--- config.mk ---
export PLATFORM = asap7
export DESIGN_NAME = lenet_maxpool2x2
export DESIGN_NICKNAME = d
export VERILOG_FILES = /design/src/rtl/lenet_maxpool2x2.sv
export SDC_FILE = /design/constraint.sdc
export NUM_CORES = 1
export LEC_CHECK = 0
export BUFFER_PORTS_ARGS = -buffer_cell BUFx2_ASAP7_75t_R
export CAP_MARGIN = 20
export CORE_MARGIN = 1.2
export CORE_UTILIZATION = 55
export CORNER = WC
export DETAILED_ROUTE_END_ITERATION = 6
export PLACE_DENSITY = 0.85
export RECOVER_POWER = 25
export SLEW_MARGIN = 10
export SYNTH_ARGS = -nofsm -noshare
export SYNTH_HDL_FRONTEND = slang
export SYNTH_SLANG_ARGS = --single-unit
--- constraint.sdc ---
# times in ps, capacitances in fF
create_clock -name clk -period 870 [get_ports clk]
set_input_delay 0 -clock clk [delete_from_list [all_inputs] [get_ports clk]]
set_output_delay 0 -clock clk [all_outputs]
set_load 2 [all_outputs]
--- src/rtl/lenet_maxpool2x2.sv ---
// lenet_maxpool2x2: streaming 2x2 / stride-2 max-pool stage fed by a
// convolution layer's raster-order pixel write stream. One row of partial
// maxima is kept; a pooled pixel is emitted on every odd-row / odd-column
// input pixel, with dout_last marking the final pooled pixel of a map.
//
// Optional build macro: LENET_MAXPOOL_RELU_EN -- when defined, negative
// pooled results are clamped to zero (ReLU fused into the pool stage).
module lenet_maxpool2x2 #(
    parameter int DATA_WIDTH = 16,
    parameter int IMG_WIDTH  = 28,
    parameter int IMG_HEIGHT = 28
) (
    input  logic                  clk,
    input  logic                  rst,
    input  logic                  wen,
    input  logic [DATA_WIDTH-1:0] din,
    output logic                  dout_valid,
    output logic [DATA_WIDTH-1:0] dout,
    output logic                  dout_last,
    output logic                  busy
);

    localparam int COL_W    = $clog2(IMG_WIDTH);
    localparam int ROW_W    = $clog2(IMG_HEIGHT);
    localparam int LB_DEPTH = IMG_WIDTH / 2;
    localparam int LB_W     = (LB_DEPTH > 1) ? $clog2(LB_DEPTH) : 1;

    logic [COL_W-1:0] col;
    logic [ROW_W-1:0] row;
    logic signed [DATA_WIDTH-1:0] hold;

    // One partial maximum per window column, produced on even rows.
    logic signed [DATA_WIDTH-1:0] linebuf [LB_DEPTH];

    logic [LB_W-1:0]              lb_idx;
    logic                         col_last;
    logic                         row_last;
    logic                         odd_col;
    logic                         odd_row;
    logic signed [DATA_WIDTH-1:0] pix;
    logic signed [DATA_WIDTH-1:0] lb_rd;
    logic signed [DATA_WIDTH-1:0] pair_max;
    logic signed [DATA_WIDTH-1:0] win_max;
    logic signed [DATA_WIDTH-1:0] result;

    // Window position decode and signed max tree for the current pixel.
    // NOTE: every combinational output gets a default first so no path
    // through the block leaves it unassigned (which would infer a latch).
    always_comb begin
        pix      = '0;
        lb_idx   = '0;
        lb_rd    = '0;
        pair_max = '0;
        win_max  = '0;
        result   = '0;

        col_last = (col == COL_W'(IMG_WIDTH - 1));
        row_last = (row == ROW_W'(IMG_HEIGHT - 1));
        odd_col  = col[0];
        odd_row  = row[0];

        pix      = $signed(din);
        lb_idx   = LB_W'(col >> 1);
        lb_rd    = linebuf[lb_idx];
        pair_max = (pix > hold) ? pix : hold;
        win_max  = (lb_rd > pair_max) ? lb_rd : pair_max;

`ifdef LENET_MAXPOOL_RELU_EN
        result   = win_max[DATA_WIDTH-1] ? '0 : win_max;
`else
        result   = win_max;
`endif
    end

    // Line buffer write: pair maximum of each even-row window column.
    // NOTE: the line buffer has no reset; each entry is always written on an
    // even row before the following odd row reads it, so stale data is never
    // observed and the array can map onto plain RAM.
    always_ff @(posedge clk) begin
        if (!rst && wen && !odd_row && odd_col) begin
            linebuf[lb_idx] <= pair_max;
        end
    end

    // Raster counters, pair register, busy flag and registered output.
    // NOTE: sequential state uses non-blocking assignments so every register
    // samples the pre-edge values regardless of statement order.
    always_ff @(posedge clk) begin
        if (rst) begin
            col        <= '0;
            row        <= '0;
            hold       <= '0;
            busy       <= 1'b0;
            dout_valid <= 1'b0;
            dout       <= '0;
            dout_last  <= 1'b0;
        end else begin
            dout_valid <= 1'b0;
            dout_last  <= 1'b0;
            if (wen) begin
                if (!odd_col) begin
                    hold <= pix;
                end

                if (col_last) begin
                    col <= '0;
                    row <= row_last ? '0 : row + 1'b1;
                end else begin
                    col <= col + 1'b1;
                end

                busy <= !(col_last && row_last);

                if (odd_row && odd_col) begin
                    dout_valid <= 1'b1;
                    dout       <= result;
                    dout_last  <= col_last && row_last;
                end
            end
        end
    end

endmodule
==> results of run 1 <==
==> worst max-delay path, stage by stage, from the launching register on <==
cell      delay, ps
DFFHQNx1        103
AO22x1           54
AND5x1           39
OA21x2           35
OR4x1            81
BUFx2            55
OA211x2          57
AOI21x1          28
XNOR2x2          58
OA211x2          64
AND5x2           45
AOI21x1          92
NAND2x2          61
AO221x1          59
==> layout by cell type (no fill, tap or decap), drive strengths merged <==
cell and n:
AND2 43, AO22 5, OA22 3, AO32 21
OA21 4, OA222 2, OR3 56, XOR2 12
OAI21 5, NOR3 1, AOI21 33, XNOR2 6
AOI22 2, OA211 133, DFFHQN 273, OR4 3
MAJ 3, AO222 2, BUF 203, AO221 14
AND4 14, AND3 24, NAND2 124, OR2 10
INV 146, AND5 5, AOI221 1, NOR2 234
AO21 266
==> routing by layer <==
metal,track usage [%],wire length (um),part of all wire (%),up-vias
M5,1.92,90,2.2,0
M6,0,0,0,0
M2,25.4,1450,36,7430
M3,21.8,2010,49,989
M4,2.04,515,13,106
M1,-,-,-,5418
M7,0,0,0,-
==> final cells by class <==
type	instances	area, um2	area share (%)
Sequential cell	273	79.7	38.1
Multi-Input combinational cell	1026	99.6	47.6
Timing Repair Buffer	148	11.5	5.49
Clock inverter	1	0.0729	0.0349
Tap cell	138	4.02	1.92
Inverter	145	6.37	3.05
Clock buffer	55	7.83	3.74
==> sequential cells by signal, indices dropped and copies added (netlist names), named ones only <==
signal,flops
linebuf,224
col,5
hold,16
dout,16
dout_valid,1
busy,1
dout_last,1
row,5
==> cells by family (layout without fill, tap and decap cells) <==
family          count (synthesis)  after routing  share of synthesized area [%]
flops                         273            273                           40.5
buf+inv                       290            349                           8.87
xor+xnor                       18             18                           1.51
compound gates                491            491                           25.6
fa+ha+maj                       3              3                          0.200
simple gates                  514            514                           23.3
==> stage by stage <==
step           area (um2)  cells
6_report              209   1786
5_1_grt               209   1786
4_1_cts               209   1783
3_5_place_dp          197   1670
3_3_place_gp          197   1670
2_1_floorplan         197   1589
==> worst paths after layout <==
kind,depth (start not counted),start,to,slack (ps)
worst min-delay path,5,din[4],hold[4],6
worst max register to register,13,hold[8],dout[10],21
worst min register to register,2,dout[13],dout[13],97
worst max-delay path,13,hold[8],dout[10],21
==> cells in the mapped netlist <==
| master | number | area (um2) |
|---|---|---|
| NOR3x1 | 1 | 0.160 |
| BUFx4f | 2 | 0.233 |
| XOR2x1 | 6 | 1.05 |
| BUFx12f | 1 | 0.262 |
| AO21x1 | 266 | 23.3 |
| AND5x1 | 3 | 0.350 |
| NAND2x1 | 123 | 10.8 |
| AND5x2 | 2 | 0.583 |
| AND3x1 | 24 | 2.10 |
| OA21x2 | 4 | 0.408 |
| AOI22x1 | 2 | 0.292 |
| OA222x2 | 2 | 0.350 |
| OR4x1 | 3 | 0.306 |
| INVx1 | 145 | 6.34 |
| NAND2x2 | 1 | 0.146 |
| BUFx6f | 3 | 0.437 |
| AOI221x1 | 1 | 0.204 |
| OA211x2 | 133 | 15.5 |
| AO222x2 | 2 | 0.350 |
| OAI21x1 | 5 | 0.583 |
| MAJx2 | 3 | 0.394 |
| AND2x2 | 43 | 3.76 |
| AND4x1 | 14 | 1.43 |
| AO32x1 | 21 | 2.45 |
| NOR2x1 | 234 | 20.5 |
| BUFx2 | 136 | 9.91 |
| AO22x1 | 5 | 0.656 |
| OA22x2 | 3 | 0.437 |
| XNOR2x2 | 6 | 0.962 |
| DFFHQNx1 | 273 | 79.6 |
| AOI21x1 | 33 | 3.85 |
| XOR2x2 | 6 | 0.962 |
| BUFx3 | 3 | 0.262 |
| AO221x1 | 14 | 2.04 |
| OR3x1 | 56 | 4.90 |
| OR2x2 | 10 | 0.875 |
==> repair_timing <==
item	CTS	global route
endpoints found under the setup margin	0	15
hold buffers	57	1
gates resized for setup	0	1
hold endpoints to repair	51	1
setup buffers	0	2
==> report_power, final <==
| group | total, W | internal [W] | switching (W) |
|---|---|---|---|
| sequential | 0.000329 | 0.000316 | 0.0000122 |
| clock | 0.000230 | 0.000130 | 0.0000998 |
| combinational | 0.000149 | 0.0000747 | 0.0000727 |
| total | 0.000708 | 0.000520 | 0.000185 |
==> metrics.md, run 1 <==
| Metric | Value |
|---|---|
| Status | `finished clean` |
| GR Overflow Total | `0` |
| Clk root buf | `BUFx4` |
| Maximum vdd drop | `0.00146 V` |
| Vias in the first global route | `12600` |
| Final nets | `between 1500 and 2000` |
| Number of DRC markers in iteration 0 | `between 300 and 400` |
| Num rows | `69` |
| Hold_ws | `6.48 ps` |
| Avg Inst Size Synth | `0.124 um2` |
| Post-Route WL | `4.06 mm` |
| Antenna diodes | `0` |
| GP Congestion | `0.579` |
| Maximum number of pins on one net before global-route repair | `between 60 and 70` |
| I/O pins | `38` |
| Detailed Place HPWL | `2.58 mm` |
| H-tree depth | `2` |
| CTS buffer count | `34` |
| Fin crit share | `97.6%` |
| Syn nets | `1608` |
| Global-route wire length before repair | `6.36 mm` |
| Worst skew pair latency | `138 ps` |
| Final Critical Period | `about 850 ps` |
| Area grow syn2layout | `6.32%` |
| P per Cell Area | `roughly 3400 nW/um2` |
| Setup TNS Final | `0 ps` |
| Syn Inst Count | `1589` |
| Detail Route Antenna Nets | `0` |
| CTS sink cnt | `273` |
| Seq/Total Area, Yosys | `40.5%` |
| RSZ-0062 raised after global routing | `no` |
| Crit path kind | `reg -> reg` |
| Pwr Total | `a little over 0.0007 W` |
| Via count | `13900` |
| Initial Util | `56.0%` |
| Clock Skew | `12.5 ps` |
| Type of origin of the critical path | `flop` |
| Filler cell count | `around 1700` |
| Crit end category | `flop` |
| Crit Path Max Fanout | `16` |
| Post-synth cell types | `36` |
| Layout cell share with drive strength beyond 1 | `between 20% and 30%` |
| Drt wl/cell | `2.27 um` |
| Clock buffer depth | `3` |
| Final setup fails | `0` |
| First-pass DRT Iterations | `4` |
| GRT Resource Usage Total | `10.6%` |
| Fin worst setup slack | `21.2 ps` |
| Hold crit path type | `in -> reg` |
| Leak Pwr | `2570 nW` |
| Synth Warn # | `1` |
| Chip Height | `21.3 um` |
| Critical Path AT | `972 ps` |
| Via density | `7.81` |
| CTS tree | `built` |
| #FFs+latches synth | `273` |
| Worst-path clk slew | `around 24 ps` |
| Crit path required time | `993 ps` |
| Final core occ | `59.6%` |
| Die span in x | `roughly 21 um` |
| I/O Buffers | `37` |
| Relative slew slack | `15.2%` |
| Core area | `351 um2` |
| Maxcap violations | `0` |
| Fmax | `between 1000 and 1500 MHz` |
| DRC viols | `0` |
| DIE AREA | `454 um2` |
| Netlist Area Pre-Place | `197 um2` |
| Max Slew Vio Count | `0` |
| Pre-CTS setup slack | `around 12 ps` |
| Endpoints failing hold | `0` |
| Worst-Margin Slew | `271 ps` |
Power figures use the tool's default switching activity.
==> run 2: changes to the inputs <==
==> constraint.sdc (replaced) <==
# times in ps, capacitances in fF
create_clock -name clk -period 998 [get_ports clk]
set_input_delay 0 -clock clk [delete_from_list [all_inputs] [get_ports clk]]
set_output_delay 0 -clock clk [all_outputs]
set_load 2 [all_outputs]
==> metrics.md, run 2 (synthesized netlist as in run 1, its figures left out) <==
| Metric | Value |
|---|---|
| Worst Hold Endpoint | `hold[3]` |
| CTS tree | `built` |
| Num rows | `69` |
| Vias in the first global route | `between 10000 and 15000` |
| Global-route wire length before repair | `6.26 mm` |
| Core area | `351 um2` |
| Final Critical Period | `968 ps` |
| Worst r2r dst | `dout[10]` |
| WHS Path Cells | `6` |
| I/O Buffers | `37` |
| Worst skew pair latency | `about 150 ps` |
| Register area | `around 80 um2` |
| CTS buffer count | `31` |
| Number of DRC markers in iteration 0 | `397` |
| P per Cell Area | `2930 nW/um2` |
| M3 WL | `1.97 mm` |
| Worst R2R Start | `hold[9]` |
| Chip Height | `21.3 um` |
| Fin crit share | `a little over nine tenths` |
| Critical Path AT | `1095 ps` |
| M2 wire length | `1.48 mm` |
| Fmax | `1030 MHz` |
| Die span in x | `about 21 um` |
| Final nets | `1645` |
| Fin worst setup slack | `slightly below 30 ps` |
| Biggest register | `linebuf` |
| Setup TNS Final | `0 ps` |
| Layout cell share with drive strength beyond 1 | `between 20% and 30%` |
| Relative slew slack | `13.9%` |
| Most frequent cells in the layout | `DFFHQNx1, AO21x1, NOR2x1` |
| Worst-Margin Slew | `around 280 ps` |
| GP Congestion | `0.571` |
| Hold crit path type | `in -> reg` |
| Clock buffer depth | `3` |
| Crit Path Max Fanout | `13` |
| I/O pins | `38` |
| Area grow syn2layout | `6.00%` |
| Area of the multi-input gates | `99.6 um2` |
| Type of origin of the critical path | `flop` |
| Initial Util | `around 56%` |
| Commonest non-fill, non-tap cell in the layout | `DFFHQNx1` |
| DIE AREA | `454 um2` |
| Detailed Place HPWL | `2.48 mm` |
| Endpoints failing hold | `0` |
| Clk root buf | `BUFx4` |
| Pre-CTS setup slack | `approximately 52 ps` |
| Via density | `roughly 8` |
| CTS sink cnt | `273` |
| Largest register FFs | `between 200 and 250` |
| Setup bufs post-CTS | `0` |
| Crit path required time | `1125 ps` |
| Via count | `13900` |
| Maxcap violations | `0` |
| Final std cells w/o fill | `1785` |
| Worst-path clk slew | `26 ps` |
| Status | `finished clean` |
| Hold_ws | `roughly 8.8 ps` |
| Crit path kind | `reg -> reg` |
| Final setup fails | `0` |
| Post-Route WL | `4.02 mm` |
| R2R cell count | `14` |
| Cells after DPL | `1654` |
| Crit end category | `flop` |
| Detail Route Antenna Nets | `0` |
| Max Slew Vio Count | `0` |
| RSZ-0062 raised after global routing | `no` |
| Antenna diodes | `0` |
| Leak Pwr | `2540 nW` |
| Maximum number of pins on one net before global-route repair | `89` |
| Final core occ | `59.4%` |
| Filler cell count | `between 1500 and 2000` |
| First-pass DRT Iterations | `4` |
| M4 Wirelength | `~480 um` |
| Drt wl/cell | `2.25 um` |
| GRT Resource Usage Total | `10.4%` |
| Reg2Reg Setup Slack | `between 20 and 30 ps` |
| Biggest regs | `linebuf: 224 flops, dout: 16 flops, hold: 16 flops` |
| DRC viols | `0` |
| GR Overflow Total | `0` |
| Min-delay src | `din[3]` |
| Clock Skew | `~16 ps` |
| Maximum vdd drop | `0.00103 V` |
| H-tree depth | `1` |
run 2: worst max-delay path by stage:
stage             from  endpoint  slack, ps  cells past startpoint
6_report       hold[9]  dout[10]         30                     14
2_1_floorplan  hold[9]  dout[10]        195                     15
5_1_grt        hold[9]   dout[9]          8                     14
4_1_cts        hold[9]   dout[9]         45                     14
3_5_place_dp   hold[9]   dout[9]         52                     14
3_3_place_gp   hold[9]   dout[8]         72                     14
run 2: layer usage:
metal	track usage (%)	vias up	share of wire, %
M4	1.87	102	12
M3	21.4	867	49
M7	0	-	0
M6	0	0	0
M2	25.3	7542	37
M5	1.77	0	2.1
M1	-	5411	-
run 2: stage by stage:
step | power (W) | area, um2
3_3_place_gp | 0.000415 | 195
5_1_grt | 0.000626 | 208
6_report | 0.000611 | 208
4_1_cts | 0.000609 | 208
2_1_floorplan | 0.000408 | 197
3_5_place_dp | 0.000416 | 195
run 2: worst max-delay path: stages (launching register included):
cell	delay, ps
DFFHQNx1	106
OA211x2	76
AO21x1	35
OA21x2	37
OR4x1	96
OAI21x1	78
BUFx2	81
NOR2x1	38
AO21x1	49
AOI22x1	28
AND5x2	72
AO221x1	89
BUFx2	69
AND4x1	52
AO221x1	32
run 2: power by group:
group / switching (W) / internal [W] / total [W]
registers: 0.0000112 / 0.000275 / 0.000287
logic: 0.0000619 / 0.0000641 / 0.000128
clock network: 0.0000876 / 0.000109 / 0.000197
run 2: cell type report:
type / instances / area share, %
clock inverter: 1 / 0.0560
multi-input combinational: 1026 / 47.8
clock buffer: 53 / 3.63
sequential: 273 / 38.2
timing repair buffer: 149 / 5.32
tap: 138 / 1.93
inverter: 145 / 3.06
run 2: what timing repair did:
item                                    4_1_cts  5_1_grt
hold buffers                                 77        0
endpoints found under the setup margin        0        2
endpoints found under the hold margin       164        0
gates resized for setup                       0        0
==> run 3: changes to the inputs <==
==> constraint.sdc (replaced) <==
# times in ps, capacitances in fF
create_clock -name clk -period 998 [get_ports clk]
set_input_delay 249.5 -clock clk [delete_from_list [all_inputs] [get_ports clk]]
set_output_delay 249.5 -clock clk [all_outputs]
set_load 2 [all_outputs]
==> metrics.md, run 3 (synthesized netlist as in run 1, its figures left out) <==
| Metric | Value |
|---|---|
| Final core occ | `58.2%` |
| Antenna diodes | `0` |
| Post-CTS Hold Buffers | `0` |
| DRC viols | `0` |
| H-tree depth | `2` |
| CTS buffer count | `34` |
| Design Area, Final | `between 200 and 250 um2` |
| Reg2Reg Setup Slack | `97 ps` |
| Leak Pwr | `2510 nW` |
| Biggest regs | `linebuf: 224 flops, dout: 16 flops, hold: 16 flops` |
| Maximum vdd drop | `0.00128 V` |
| Fmax | `1090 MHz` |
| Critical path depth in cells | `15` |
| Crit path buffers/inverters | `3` |
| Hold crit path type | `reg -> reg` |
| Num rows | `69` |
| Detail Route Antenna Nets | `0` |
| GR Overflow Total | `0` |
| Via count | `13600` |
| Logic pwr share | `20.1%` |
| Post-CTS sizing | `0` |
| Detailed Place HPWL | `roughly 2.5 mm` |
| Hold_ws | `101 ps` |
| Clk root buf | `BUFx4` |
| Setup TNS Final | `0 ps` |
| Maximum number of pins on one net before global-route repair | `roughly 90` |
| CP max stage cell | `AND5x1` |
| Type of origin of the critical path | `primary input` |
| Relative slew slack | `17.9%` |
| Worst-Margin Slew | `263 ps` |
| I/O pins | `38` |
| Critical path origin | `din[13]` |
| Via density | `7.90` |
| CTS tree | `built` |
| Worst-path clk slew | `23 ps` |
| Cells after DPL | `1661` |
| Reg power frac | `between 40 and 50%` |
| Setup bufs post-CTS | `0` |
| Crit path kind | `in -> reg` |
| CP max stage delay | `71 ps` |
| Fin crit share | `91.8%` |
| Initial Util | `56.0%` |
| Final setup fails | `0` |
| Worst Hold Endpoint | `dout[15]` |
| Area grow syn2layout | `3.98%` |
| Sw Pwr | `0.000160 W` |
| Layout cell share with drive strength beyond 1 | `22.6%` |
| Crit path cell chain | `BUFx2, XOR2x1, AND4x1, AND5x1, OA21x2, OAI21x1, BUFx2, NAND2x1, AND2x2, OA222x2, AND5x2, AO221x1, BUFx3, AND4x1, AO221x1` |
| Crit path required time | `around 1100 ps` |
| Endpoints failing hold | `0` |
| CTS sink cnt | `273` |
| P per Cell Area | `3030 nW/um2` |
| Filler cell count | `1629` |
| Worst r2r dst | `dout[2]` |
| First-pass DRT Iterations | `4` |
| Worst R2R Start | `hold[14]` |
| Placed Area | `196 um2` |
| GRT Resource Usage Total | `10.1%` |
| RSZ-0062 raised after global routing | `no` |
| Clock Skew | `~12 ps` |
| Clock power share | `33.4%` |
| Critical Path AT | `1023 ps` |
| WHS Path Cells | `2` |
| Worst skew pair latency | `137 ps` |
| Die span in x | `21.3 um` |
| Largest register FFs | `224` |
| Number of DRC markers in iteration 0 | `366` |
| Clock buffer depth | `3` |
| Final nets | `1580` |
| Switching part of the total power | `between 20% and 30%` |
| R2R cell count | `14` |
| GP Congestion | `0.587` |
| Global-route wire length before repair | `6.08 mm` |
| Crit Path Max Fanout | `15` |
| Most frequent cells in the layout | `DFFHQNx1, AO21x1, NOR2x1` |
| Drt wl/cell | `approximately 2.2 um` |
| DIE AREA | `approximately 450 um2` |
| Vias in the first global route | `~12000` |
| Min-delay src | `dout[15]` |
| Post-Route WL | `3.87 mm` |
| Max Slew Vio Count | `0` |
| CP delay by family, top | `simple AND/OR/NAND/NOR gates` |
| Status | `finished clean` |
| P_int | `about 0.00046 W` |
| I/O Buffers | `37` |
| Biggest register | `linebuf` |
| Core area | `~350 um2` |
| Maxcap violations | `0` |
| Chip Height | `21.3 um` |
| Commonest non-fill, non-tap cell in the layout | `DFFHQNx1` |
| Final std cells w/o fill | `1721` |
| Final Critical Period | `916 ps` |
| Crit end category | `flop` |
run 3: cell types whose count changed in the layout (fill, tap and decap cells not counted), sizes merged:
cell  previous run  this run
BUF            202       139
INV            146       145
run 3: power by group through the flow:
| stage | Clock, W | Sequential (W) | Combinational [W] |
|---|---|---|---|
| 6_report | 0.000207 | 0.000288 | 0.000124 |
| 5_1_grt | 0.000216 | 0.000288 | 0.000129 |
| 3_5_place_dp | 0 | 0.000296 | 0.000122 |
| 4_1_cts | 0.000207 | 0.000288 | 0.000122 |
| 3_3_place_gp | 0 | 0.000296 | 0.000120 |
| 2_1_floorplan | 0 | 0.000295 | 0.000113 |
run 3: layer usage:
metal	track usage (%)	wire [um]	vias up
M7	0	0	-
M1	-	-	5287
M3	20.7	1890	904
M2	24.4	1430	7323
M4	1.78	461	89
M5	2.09	90	0
M6	0	0	0
run 3: through the flow:
step           worst slack [ps]  power (W)
5_1_grt                    81.4   0.000633
4_1_cts                     128   0.000617
6_report                   82.2   0.000619
3_5_place_dp              -11.3   0.000418
3_3_place_gp               4.69   0.000416
2_1_floorplan              59.4   0.000408
run 3: worst max path at each step:
stage | to | slack (ps)
6_report | dout[2] | 82
5_1_grt | dout[9] | 81
4_1_cts | dout[2] | 128
3_5_place_dp | dout[2] | -11
3_3_place_gp | dout[2] | 5
2_1_floorplan | dout[10] | 59
run 3: cell type report:
cell class	instances	area [um2]	share of cell area, %
repair buffers	81	6.69	3.27
clock buffers	58	8.30	4.06
well taps	138	4.02	1.97
inverters	145	6.37	3.12
multi-input cells	1026	99.4	48.6
flip-flops and latches	273	79.7	39.0
run 3: worst register-to-register path: cells and delay by family (launching register included):
kind	cells	stage delay [ps]
flip-flops	1	117
AO/OA/AOI/OAI	5	236
AND/OR/NAND/NOR	6	345
buffers and inverters	2	123
XOR/XNOR	1	52
